### src/rtl/fa16_pkg.sv
// ---------------------------------------------------------------------------
// fa16_pkg
// Shared definitions for the 16-entry fully-associative tag controller.
//   N_WAYS       : number of entries (and width of every one-hot way vector)
//   fa16_state_e : controller FSM states
// ---------------------------------------------------------------------------
package fa16_pkg;

  localparam int N_WAYS = 16;

  typedef enum logic [2:0] {
    ST_IDLE  = 3'd0,
    ST_CMP   = 3'd1,
    ST_MISS  = 3'd2,
    ST_WAIT  = 3'd3,
    ST_FLUSH = 3'd4
  } fa16_state_e;

endpackage

### src/rtl/fa16_tag_ctrl_onehot16_first.sv
// ---------------------------------------------------------------------------
// onehot16_first
// Picks the lowest-index set bit of a 16-bit request vector.
// Ports:
//   req [N_WAYS] in  : candidate ways
//   sel [N_WAYS] out : one-hot lowest set bit of req (all zero if req == 0)
//   any          out : req has at least one bit set
// ---------------------------------------------------------------------------
module onehot16_first
  import fa16_pkg::*;
(
  input  logic [N_WAYS-1:0] req,
  output logic [N_WAYS-1:0] sel,
  output logic              any
);

  // Two's-complement trick: req & -req keeps only the lowest set bit
  always_comb begin
    sel = req & (~req + {{(N_WAYS-1){1'b0}}, 1'b1});
    any = |req;
  end

endmodule

### src/rtl/fa16_tag_ctrl.sv
// ---------------------------------------------------------------------------
// fa16_tag_ctrl
// 16-entry fully-associative tag store with miss/refill handshake and an
// external tree PLRU.
// Ports:
//   clk, rst                 : clock, asynchronous active-high reset
//   req_valid/ready, req_tag : lookup request handshake
//   resp_valid/hit/data      : one-cycle response pulse (hit or refill data)
//   miss_valid/ready/tag     : refill request handshake
//   refill_valid/data        : single-beat refill data (accepted in WAIT only)
//   flush                    : invalidate all entries (deferred if busy)
//   plru_hit, plru_hit_sel   : touch pulse + one-hot way to the PLRU
//   plru_wen, plru_victim    : victim request + combinational one-hot answer
// The plru_* outputs are combinational because the victim must be consumed
// in the same cycle the PLRU is asked for it.
// ---------------------------------------------------------------------------
module fa16_tag_ctrl
  import fa16_pkg::*;
#(
  parameter int TAG_W  = 20,
  parameter int DATA_W = 32
) (
  input  logic              clk,
  input  logic              rst,
  input  logic              req_valid,
  output logic              req_ready,
  input  logic [TAG_W-1:0]  req_tag,
  output logic              resp_valid,
  output logic              resp_hit,
  output logic [DATA_W-1:0] resp_data,
  output logic              miss_valid,
  input  logic              miss_ready,
  output logic [TAG_W-1:0]  miss_tag,
  input  logic              refill_valid,
  input  logic [DATA_W-1:0] refill_data,
  input  logic              flush,
  output logic              plru_hit,
  output logic [N_WAYS-1:0] plru_hit_sel,
  output logic              plru_wen,
  input  logic [N_WAYS-1:0] plru_victim
);

  fa16_state_e       state_r;
  logic [N_WAYS-1:0] valid_r;
  logic              flush_pend_r;
  logic [TAG_W-1:0]  cap_tag_r;
  logic              req_ready_r;
  logic              resp_valid_r;
  logic              resp_hit_r;
  logic [DATA_W-1:0] resp_data_r;
  logic              miss_valid_r;
  logic [TAG_W-1:0]  miss_tag_r;

  logic [TAG_W-1:0]  tag_mem_r  [N_WAYS];
  logic [DATA_W-1:0] data_mem_r [N_WAYS];

  logic [N_WAYS-1:0] match_s;
  logic [N_WAYS-1:0] hit_sel_s;
  logic              hit_any_s;
  logic [N_WAYS-1:0] inv_sel_s;
  logic              inv_any_s;
  logic [N_WAYS-1:0] victim_sel_s;
  logic [DATA_W-1:0] hit_data_s;

  assign req_ready  = req_ready_r;
  assign resp_valid = resp_valid_r;
  assign resp_hit   = resp_hit_r;
  assign resp_data  = resp_data_r;
  assign miss_valid = miss_valid_r;
  assign miss_tag   = miss_tag_r;

  // Parallel compare of the captured tag against every valid entry
  always_comb begin
    match_s = {N_WAYS{1'b0}};
    for (int i = 0; i < N_WAYS; i++) begin
      match_s[i] = valid_r[i] && (tag_mem_r[i] == cap_tag_r);
    end
  end

  // Multiple matches resolve to the lowest index
  onehot16_first u_hit_first (
    .req (match_s),
    .sel (hit_sel_s),
    .any (hit_any_s)
  );

  // Lowest-index free entry is preferred over asking the PLRU
  onehot16_first u_inv_first (
    .req (~valid_r),
    .sel (inv_sel_s),
    .any (inv_any_s)
  );

  // AND-OR mux of the payload selected by the one-hot hit vector
  always_comb begin
    hit_data_s = {DATA_W{1'b0}};
    for (int i = 0; i < N_WAYS; i++) begin
      hit_data_s = hit_data_s | (data_mem_r[i] & {DATA_W{hit_sel_s[i]}});
    end
  end

  // PLRU touch / victim request and the way written by a refill
  always_comb begin
    plru_hit     = 1'b0;
    plru_hit_sel = {N_WAYS{1'b0}};
    plru_wen     = 1'b0;
    victim_sel_s = {N_WAYS{1'b0}};
    case (state_r)
      ST_CMP: begin
        if (hit_any_s) begin
          plru_hit     = 1'b1;
          plru_hit_sel = hit_sel_s;
        end else begin
          plru_hit     = 1'b0;
        end
      end
      ST_WAIT: begin
        if (refill_valid) begin
          if (inv_any_s) begin
            plru_hit     = 1'b1;
            plru_hit_sel = inv_sel_s;
            victim_sel_s = inv_sel_s;
          end else begin
            plru_wen     = 1'b1;
            victim_sel_s = plru_victim;
          end
        end else begin
          plru_wen = 1'b0;
        end
      end
      default: begin
        plru_hit = 1'b0;
      end
    endcase
  end

  // Tag/data storage: written only by a refill, never reset
  always_ff @(posedge clk) begin
    for (int i = 0; i < N_WAYS; i++) begin
      if (victim_sel_s[i]) begin
        tag_mem_r[i]  <= cap_tag_r;
        data_mem_r[i] <= refill_data;
      end
    end
  end

  // Controller FSM with registered handshake and response outputs
  always_ff @(posedge clk or posedge rst) begin
    if (rst) begin
      state_r      <= ST_IDLE;
      valid_r      <= {N_WAYS{1'b0}};
      flush_pend_r <= 1'b0;
      cap_tag_r    <= {TAG_W{1'b0}};
      req_ready_r  <= 1'b1;
      resp_valid_r <= 1'b0;
      resp_hit_r   <= 1'b0;
      resp_data_r  <= {DATA_W{1'b0}};
      miss_valid_r <= 1'b0;
      miss_tag_r   <= {TAG_W{1'b0}};
    end else begin
      resp_valid_r <= 1'b0;
      case (state_r)
        ST_IDLE: begin
          if (req_valid && req_ready_r) begin
            // A flush racing the accept is deferred behind this lookup
            cap_tag_r    <= req_tag;
            flush_pend_r <= flush;
            req_ready_r  <= 1'b0;
            state_r      <= ST_CMP;
          end else if (flush_pend_r || flush) begin
            flush_pend_r <= 1'b0;
            req_ready_r  <= 1'b0;
            state_r      <= ST_FLUSH;
          end else begin
            req_ready_r  <= 1'b1;
          end
        end
        ST_CMP: begin
          flush_pend_r <= flush_pend_r | flush;
          if (hit_any_s) begin
            resp_valid_r <= 1'b1;
            resp_hit_r   <= 1'b1;
            resp_data_r  <= hit_data_s;
            req_ready_r  <= ~(flush_pend_r | flush);
            state_r      <= ST_IDLE;
          end else begin
            miss_valid_r <= 1'b1;
            miss_tag_r   <= cap_tag_r;
            state_r      <= ST_MISS;
          end
        end
        ST_MISS: begin
          flush_pend_r <= flush_pend_r | flush;
          if (miss_ready) begin
            miss_valid_r <= 1'b0;
            state_r      <= ST_WAIT;
          end else begin
            miss_valid_r <= 1'b1;
          end
        end
        ST_WAIT: begin
          flush_pend_r <= flush_pend_r | flush;
          if (refill_valid) begin
            valid_r      <= valid_r | victim_sel_s;
            resp_valid_r <= 1'b1;
            resp_hit_r   <= 1'b0;
            resp_data_r  <= refill_data;
            req_ready_r  <= ~(flush_pend_r | flush);
            state_r      <= ST_IDLE;
          end else begin
            state_r      <= ST_WAIT;
          end
        end
        ST_FLUSH: begin
          // Clearing here also covers a flush that arrives during this cycle
          valid_r     <= {N_WAYS{1'b0}};
          req_ready_r <= 1'b1;
          state_r     <= ST_IDLE;
        end
        default: begin
          miss_valid_r <= 1'b0;
          req_ready_r  <= 1'b0;
          state_r      <= ST_IDLE;
        end
      endcase
    end
  end

endmodule
### config.mk
export PLATFORM = ihp-sg13g2
export DESIGN_NAME = fa16_tag_ctrl
export DESIGN_NICKNAME = d
export VERILOG_FILES = /design/src/rtl/fa16_pkg.sv /design/src/rtl/fa16_tag_ctrl_onehot16_first.sv /design/src/rtl/fa16_tag_ctrl.sv
export SDC_FILE = /design/constraint.sdc
export NUM_CORES = 1
export LEC_CHECK = 0
export BUFFER_PORTS_ARGS = -buffer_cell sg13g2_buf_2
export CORE_MARGIN = 20
export CORE_UTILIZATION = 45
export CTS_CLUSTER_SIZE = 6
export DETAILED_ROUTE_END_ITERATION = 7
export GPL_TIMING_DRIVEN = 0
export HOLD_SLACK_MARGIN = 0.05
export MAX_ROUTING_LAYER = Metal4
export PLACE_DENSITY = 0.74
export SKIP_CTS_REPAIR_TIMING = 1
export SYNTH_ARGS = -nofsm -noshare
export SYNTH_HDL_FRONTEND = slang
export SYNTH_SLANG_ARGS = --single-unit
### constraint.sdc
create_clock -name clk -period 5.4 [get_ports clk]
set_input_delay 1.08 -clock clk [delete_from_list [all_inputs] [get_ports clk]]
set_output_delay 1.08 -clock clk [all_outputs]
set_load 0.02 [all_outputs]
==> results_dict.tcl, run 1 <==
set metrics [dict create \
    viasPerCell 6.719 \
    ys.flop_type "dfrbpq_1" \
    ir_drop_mv 4.525 \
    die_w_um 475 \
    io_pins 148 \
    vias 36160 \
    finalHoldViolCount 0 \
    drv_fanout 2 \
    violations "max-fanout violations" \
    drive_gt1_share_pct 11.54 \
    port_buffers 114 \
    routedWlPerCell_um 46.63 \
    yosys_register_bits 928 \
    cts_tree "built" \
    crit_type "reg2out" \
    initial_core_util_pct 45.49 \
    syn_area_um2 85150 \
    clk_path_buf_depth 4 \
    n_fill_cell 9391 \
    yosys_warnings 1 \
    gp_congestion 0.6631 \
    final_area_um2 103900 \
    die_y_um 475 \
    n_tap_cell 0 \
    setup_viol 0 \
    slew_headroom_pct 73.32 \
    period_minus_slack_ps 5234 \
    cts_sinks 928 \
    fin_nets 5449 \
    path_clk_slew_ps 20 \
    worstSetupEndpointType "output pin" \
    yosys.area.top_type "dfrbpq_1" \
    yosys-top-cells-count "928 x dfrbpq_1, 905 x mux2_1, 227 x xnor2_1" \
    die_area_um2 225600 \
    rsz0062_at_grt "false" \
    critPathLaunchType "flip-flop" \
    fin_skew_ps 17.81 \
    power_density_nw_per_um2 218.3 \
    drv_cap 0 \
    drt_first_iter_violations 2888 \
    grt_pass1_wl_mm 339.5 \
    dp.final_hpwl_mm 201.5 \
    drt_wl_total_mm 250.9 \
    fp.coreArea_um2 187200 \
    worst_slew_pin_slew_ps 669.1 \
    grt_pass1_vias 36290 \
    required_ps 4320 \
    htree_levels 5 \
    synthTopCellsByArea "dfrbpq_1 53%, mux2_1 19%, xnor2_1 3.9%" \
    slew_viol_final 0 \
    synth_area_per_cell_um2 21.68 \
    hold_path_class "reg2reg" \
    antenna_found_initial 2 \
    seq_area_frac_synth_pct 53.39 \
    timing.final.ws_setup_ps 166.2 \
    antenna_left 0 \
    insertion_delay_ps 420 \
    cp_max_fo 8 \
    p_leak_nw 6002 \
    worst_ep_arrival_time_ps 4150 \
    dr.pass1.iters 5 \
    status "complete, but fails checks" \
    synth_top_area_share_pct 53.39 \
    grt_overflow 0 \
    grt_usage_pct 19.35 \
    synth_cell_types 36 \
    root_buffer "buf_16" \
    placed_cell_area_um2 94370 \
    area_growth_pct 22.05 \
    drcViolationCount 0 \
    fmax_ghz 0.1911 \
    grt_max_degree 17 \
    finalCritPeriodShare_pct 96.92 \
    rows 114 \
    syn-instance-count 3928 \
    place_ws_ps 209.9 \
    numCtsBuffers 204 \
    post-synth-top-count-cell "dfrbpq_1" \
]
[cell families after synthesis]
| kind of cell | synth area share (%) |
|---|---|
| other cells | 0.008523 |
| flops | 53.39 |
| compound gates | 4.672 |
| mux | 19.28 |
| buf+inv | 6.851 |
| simple gates | 10.08 |
| xor+xnor | 5.711 |
[area by class of cell]
cell class	count	area, um^2	area share, %
Sequential cell	928	45460	43.74
Buffer	449	5374	5.171
Inverter	82	459.0	0.4417
Clock buffer	209	9480	9.122
Clock inverter	1	7.258	0.006983
Multi-Input combinational cell	2468	33890	32.61
Antenna cell	3	16.33	0.01571
Tie cell	832	6038	5.810
Timing Repair Buffer	410	3199	3.078
[report_power, final]
| group | switching, mW | internal [mW] |
|---|---|---|
| clock | 2.48 | 5.62 |
| combinational | 2.75 | 1.50 |
| sequential | 0.272 | 10.1 |
| total | 5.49 | 17.2 |
[routing by layer]
metal	wire (um)	global-route usage, %
Metal4	19910	2.131
Metal3	119000	24.12
Metal2	112100	30.67
Metal5	0	-
[stage by stage]
stage                     util [%]  power (mW)  TNS [ps]  std cells  hold WS (ps)
after CTS                    55.48       22.48    -973.2       5379         285.7
after detailed placement     50.41       14.48         0       5169         279.2
after global placement       49.26       14.12         0       4873         270.6
after floorplan                  -       12.68         0       4759         260.4
final                        55.52       22.69         0       5382         289.7
after global routing         55.51       23.10         0       5379         300.5
[flip-flops by register name, indices dropped and copies added (netlist names)]
name	count
resp_data	32
state_r	3
flush_pend_r	1
resp_valid	1
req_ready	1
miss_valid	1
cap_tag_r	20
miss_tag	20
resp_hit	1
data_mem_r	512
tag_mem_r	320
valid_r	16
[placed cells by master, fill, tap and decap left out, drive strengths merged, types with 19 or more instances in the layout]
cell	count
o21ai	105
a22oi	79
nor4	73
nor3	63
a221oi	72
buf	1068
xnor2	227
a21o	27
a21oi	86
xor2	108
nand2b	37
mux2	905
nor2	69
and2	71
inv	83
tiehi	832
nand2	100
and3	61
dfrbpq	928
nor2b	19
and4	41
nand4	152
nand3	123
[worst paths after layout]
check	from	endpoint	slack, ps	depth (start not counted)
setup / recovery	cap_tag_r[12]	plru_hit_sel[8]	170	19
hold / removal	data_mem_r[1][105]	data_mem_r[1][105]	290	2
setup reg to reg	cap_tag_r[15]	resp_data[0]	960	25
hold reg to reg	data_mem_r[1][105]	data_mem_r[1][105]	290	2
max in group asynchronous	rst	miss_tag[10]	2940	7
min in group asynchronous	rst	resp_data[23]	1360	3
[worst max-delay path, cell delays in order (launching register included)]
cell      delay (ps)
dfrbpq_1         190
buf_8             90
buf_2            240
buf_8            150
buf_1            340
buf_4            220
buf_1            240
xnor2_1          130
nand4_1           60
nor4_1            60
buf_2            170
a22oi_1          110
buf_2            150
nand4_1          390
buf_4            200
buf_1            190
nor2_1           250
buf_2            250
a21o_1           180
buf_2            120
No activity file was read; power rests on OpenSTA's default activity.
==> inputs of run 2 (changes only) <==
==> constraint.sdc (replaced) <==
create_clock -name clk -period 5.4 [get_ports clk]
set_input_delay 0.54 -clock clk [delete_from_list [all_inputs] [get_ports clk]]
set_output_delay 0.54 -clock clk [all_outputs]
set_load 0.02 [all_outputs]
==> run 2 against run 1 <==
  * The flow still finishes with violations (max-fanout violations)
  * Wire length is essentially flat
  * Final area hardly changed
  * Critical endpoint is now plru_hit_sel[14]
  * Non-clock buffer count stayed put
  * Largest power group unchanged
  * Flip-flop and latch count unchanged
  * Critical path depth decreased by 2
==> results_dict.tcl, run 2 (same netlist as run 1, synthesis figures left out) <==
set metrics [dict create \
    die_area_um2 225600 \
    gp_congestion 0.6631 \
    port_buffers 114 \
    holdWs_ps 290.4 \
    fin_nets 5449 \
    fin_skew_ps 19.99 \
    drt_first_iter_violations 2755 \
    power_density_nw_per_um2 218.5 \
    cts_tree "built" \
    n_tap_cell 0 \
    grt_overflow 0 \
    slew_headroom_pct 73.51 \
    regMostFlops "data_mem_r" \
    finalCritPeriodShare_pct 92.86 \
    layout_commonest_cell "dfrbpq_1" \
    root_buffer "buf_16" \
    antenna_left 0 \
    ir_drop_mv 3.528 \
    slew_viol_final 0 \
    insertion_delay_ps 420 \
    drv_fanout 1 \
    hold_path_class "reg2reg" \
    period_minus_slack_ps 5014 \
    fin_total_pwr_mw 22.69 \
    drcViolationCount 0 \
    dp.final_hpwl_mm 201.5 \
    crit_type "reg2out" \
    dr.pass1.iters 5 \
    required_ps 4860 \
    viasPerCell 6.708 \
    drive_gt1_share_pct 11.30 \
    worst_ep_arrival_time_ps 4470 \
    fp.coreArea_um2 187200 \
    rsz0062_at_grt "false" \
    fin_setup_tns_ps 0 \
    grt_pass1_wl_mm 339.5 \
    io_pins 148 \
    cts_sinks 928 \
    drv_cap 0 \
    vias 36080 \
    fmax_ghz 0.1994 \
    grt_pass1_vias 36290 \
    most-common-layout-cells "928 x dfrbpq_1, 905 x mux2_1, 832 x tiehi, 474 x buf_1, 227 x xnor2_1" \
    critPathLaunchType "flip-flop" \
    status "complete, but fails checks" \
    drt_wl_total_mm 251.0 \
    grt_usage_pct 19.35 \
    die_y_um 475 \
    antenna_found_initial 2 \
    worst_slew_pin_slew_ps 664.2 \
    largest_register_ffs 512 \
    grt_max_degree 17 \
    rows 114 \
    numCtsBuffers 204 \
    initial_core_util_pct 45.49 \
    path_clk_slew_ps 20 \
    die_w_um 475 \
    cp_max_fo 8 \
    setup_viol 0 \
    p_leak_nw 6003 \
    area_growth_pct 21.98 \
    finalHoldViolCount 0 \
    htree_levels 5 \
    worstSetupEndpointType "output pin" \
    clk_path_buf_depth 4 \
    routedWlPerCell_um 46.67 \
    diodes 0 \
    violations "max-fanout violations" \
]
==> run 2: final timing paths <==
kind                            slack, ps               start                 end  cells past startpoint
worst max register to register        780       cap_tag_r[15]        resp_data[0]                     25
worst min register to register        290  data_mem_r[1][177]  data_mem_r[1][177]                      2
max in group asynchronous            3500                 rst        miss_tag[10]                      7
worst max-delay path                  390       cap_tag_r[10]    plru_hit_sel[14]                     17
min in group asynchronous             800                 rst       resp_data[23]                      3
worst min-delay path                  290  data_mem_r[1][177]  data_mem_r[1][177]                      2
==> run 2: cell type report <==
| cell class | instances | area (um^2) |
|---|---|---|
| fill | 9401 | 83330 |
| sequential | 928 | 45460 |
| multi-input combinational | 2468 | 33860 |
| clock buffer | 209 | 9480 |
| tie | 832 | 6038 |
| buffer | 449 | 5374 |
| timing repair buffer | 410 | 3182 |
| inverter | 82 | 459.0 |
| clock inverter | 1 | 7.258 |
==> run 2: critical path: stages (launching register included) <==
cell      delay, ps
dfrbpq_1        180
buf_8            90
buf_1           400
buf_8           210
buf_1           440
buf_4           290
buf_1           350
xnor2_1         180
nand4_1         130
or4_1           350
nor2_1          320
and3_1          200
buf_4           120
buf_4           110
buf_1           240
inv_1            80
o21ai_1         210
buf_2           170
==> run 2: power breakdown <==
part	switching (mW)	internal [mW]
Sequential	0.273	10.1
Clock	2.48	5.62
Combinational	2.74	1.50
==> run 2: through the flow <==
stage | util, % | worst slack, ps | std cells | instance area, um^2
floorplan | - | 2997 | 4759 | 91180
global placement | 49.26 | 1694 | 4873 | 92220
detailed placement | 50.41 | 749.9 | 5169 | 94370
CTS | 55.48 | 240.4 | 5379 | 103900
global route | 55.49 | 187.7 | 5379 | 103900
finish | 55.49 | 385.6 | 5379 | 103900
==> run 2: routing by layer <==
metal / global-route usage, % / wire (um) / share of wire (%) / vias to the layer above
Metal2: 30.67 / 112100 / 45 / 17560
Metal3: 24.12 / 119300 / 48 / 1745
Metal1: - / - / - / 16780
Metal4: 2.131 / 19700 / 7.8 / 0
Metal5: - / 0 / 0 / -
==> inputs of run 3 (changes only) <==
- REMOVE_ABC_BUFFERS: not set -> 1
- SKIP_CTS_REPAIR_TIMING: 1 -> not set
==> run 3 against run 2 <==
  * The flow still finishes with violations (max-fanout violations)
  * Critical path depth rose by 2
  * Worst hold slack got worse by 11 ps
  * Non-clock buffer count fell by 226
  * Final cell count decreased by 4.2%
  * Critical endpoint is now tag_mem_r[1][14]
  * Highest routed layer unchanged
==> results_dict.tcl, run 3 (same netlist as run 1, synthesis figures left out) <==
set metrics [dict create \
    most-common-layout-cells "927 x dfrbpq_1, 905 x mux2_1, 832 x tiehi, 477 x buf_1, 227 x xnor2_1" \
    gp_congestion 0.6094 \
    grt_usage_pct 16.57 \
    cts_tree "built" \
    antenna_found_initial 3 \
    finalCritPeriodShare_pct 94.92 \
    p_sw_mw 4.846 \
    required_ps 5690 \
    htree_levels 5 \
    hold_path_class "reg2reg" \
    insertion_delay_ps 420 \
    holdWs_ps 279.2 \
    routedWlPerCell_um 41.53 \
    rows 114 \
    cts_sinks 928 \
    drive_gt1_share_pct 7.471 \
    ir_drop_mv 3.869 \
    dr.pass1.iters 5 \
    drt_wl_total_mm 214.0 \
    violations "max-fanout violations" \
    grt_pass1_wl_mm 301.8 \
    path_clk_slew_ps 20 \
    p_leak_nw 6156 \
    n_tap_cell 0 \
    comb_power_share_pct 15.0 \
    holdCritStartpoint "resp_data[0]" \
    crit_type "reg2reg" \
    fmax_ghz 0.1951 \
    period_minus_slack_ps 5126 \
    fin_skew_ps 15.82 \
    timing.rr.end "tag_mem_r[1][14]" \
    area_growth_pct 17.74 \
    whs_endpoint "resp_data[0]" \
    layout_commonest_cell "dfrbpq_1" \
    vias 34130 \
    clk_path_buf_depth 4 \
    hold_path_depth 2 \
    setup_viol 0 \
    finalHoldViolCount 0 \
    grt_overflow 0 \
    fp.coreArea_um2 187200 \
    fin_setup_tns_ps 0 \
    r2r_slack_ps 270 \
    timing.rr.start "state_r[0]" \
    dp.final_hpwl_mm 166.3 \
    io_pins 148 \
    diodes 0 \
    rsz0062_at_grt "false" \
    finalNonFillerCells 5153 \
    numCtsBuffers 204 \
    place_inst 4935 \
    worst_ep_arrival_time_ps 5420 \
    place_ws_ps -819.7 \
    sequentialPowerShare_pct 47.7 \
    grt_max_degree 17 \
    critPathLaunchType "flip-flop" \
    fin_total_pwr_mw 21.65 \
    swShare_pct 22.38 \
    clkPwrFrac_pct 37.3 \
    root_buffer "buf_16" \
    slew_viol_final 0 \
    viasPerCell 6.623 \
    drv_fanout 1 \
    drcViolationCount 0 \
    status "complete, but fails checks" \
    drv_cap 0 \
    largest_register_ffs 512 \
    die_w_um 475 \
    worstSetupEndpointType "flip-flop" \
    cp_max_fo 8 \
    slew_headroom_pct 67.02 \
    die_y_um 475 \
    worst_slew_pin_slew_ps 826.8 \
    grt_pass1_vias 35120 \
    cts.hold.buffers_added 0 \
    reg2reg_depth 19 \
    regMostFlops "data_mem_r" \
    fin_nets 5223 \
    port_buffers 147 \
    antenna_left 0 \
    internal-power_mw 16.80 \
    power_density_nw_per_um2 216.0 \
    drt_first_iter_violations 2484 \
    die_area_um2 225600 \
    timing.final.ws_setup_ps 274.1 \
    initial_core_util_pct 45.49 \
]
==> run 3: changes by cell type in the layout (fill, tap and decap cells not counted), sizes merged <==
cell / before / now
buf: 1068 / 842
==> run 3: area by class of cell <==
type                    instances  area [um^2]
fillers                      9603        86940
flip-flops and latches        928        45460
multi-input cells            2468        33900
clock buffers                 209         9480
tie cells                     832         6038
repair buffers                633         4903
inverters                      82        459.0
clock inverters                 1        7.258
==> run 3: power by group through the flow <==
stage | Sequential [mW] | Clock (mW) | Combinational [mW]
5_1_grt | 10.4 | 8.30 | 3.51
4_1_cts | 10.3 | 8.03 | 3.22
2_1_floorplan | 10.8 | 0 | 1.42
6_report | 10.3 | 8.08 | 3.25
3_3_place_gp | 11.1 | 0 | 2.13
3_5_place_dp | 10.4 | 0 | 3.19
==> run 3: timing repair <==
action,in CTS,in global routing
setup endpoints to repair,27,29
resized for setup,6,6
gates cloned,0,0
setup buffers,4,5
pin swaps,3,2
==> run 3: worst max-delay path by stage <==
| stage | from | to | slack, ps | depth (start not counted) |
|---|---|---|---|---|
| final | state_r[0] | tag_mem_r[1][14] | 270 | 19 |
| after global routing | cap_tag_r[9] | resp_data[8] | 50 | 22 |
| after CTS | cap_tag_r[11] | resp_data[18] | 100 | 19 |
| after detailed placement | cap_tag_r[11] | resp_data[8] | -820 | 18 |
| after global placement | state_r[0] | data_mem_r[1][243] | -2570 | 8 |
| after floorplan | state_r[0] | data_mem_r[1][224] | 810 | 8 |
==> run 3: stage by stage <==
| step | utilization, % | area, um^2 |
|---|---|---|
| CTS | 53.53 | 100200 |
| global route | 53.56 | 100300 |
| floorplan | - | 85810 |
| detailed placement | 48.41 | 90610 |
| global placement | 46.55 | 87140 |
| finish | 53.56 | 100300 |
==> run 3: metal layers <==
| layer | vias up | routed length (um) | track usage, % |
|---|---|---|---|
| Metal5 | - | 0 | - |
| Metal1 | 16320 | - | - |
| Metal3 | 1249 | 102600 | 20.95 |
| Metal4 | 0 | 10260 | 0.4720 |
| Metal2 | 16570 | 101200 | 27.25 |
==> run 3: critical path: stages, from the launching register on <==
cell      delay (ps)
dfrbpq_1         210
nor2b_1          290
and2_1           310
buf_2            270
buf_2            260
buf_1            280
nand2_1          230
buf_1            380
or2_1            260
or2_1            160
or2_1            200
nor2_2           160
buf_1            220
a22oi_1          320
buf_1            280
buf_1            260
buf_1            220
buf_1            240
buf_1            240
mux2_1           180
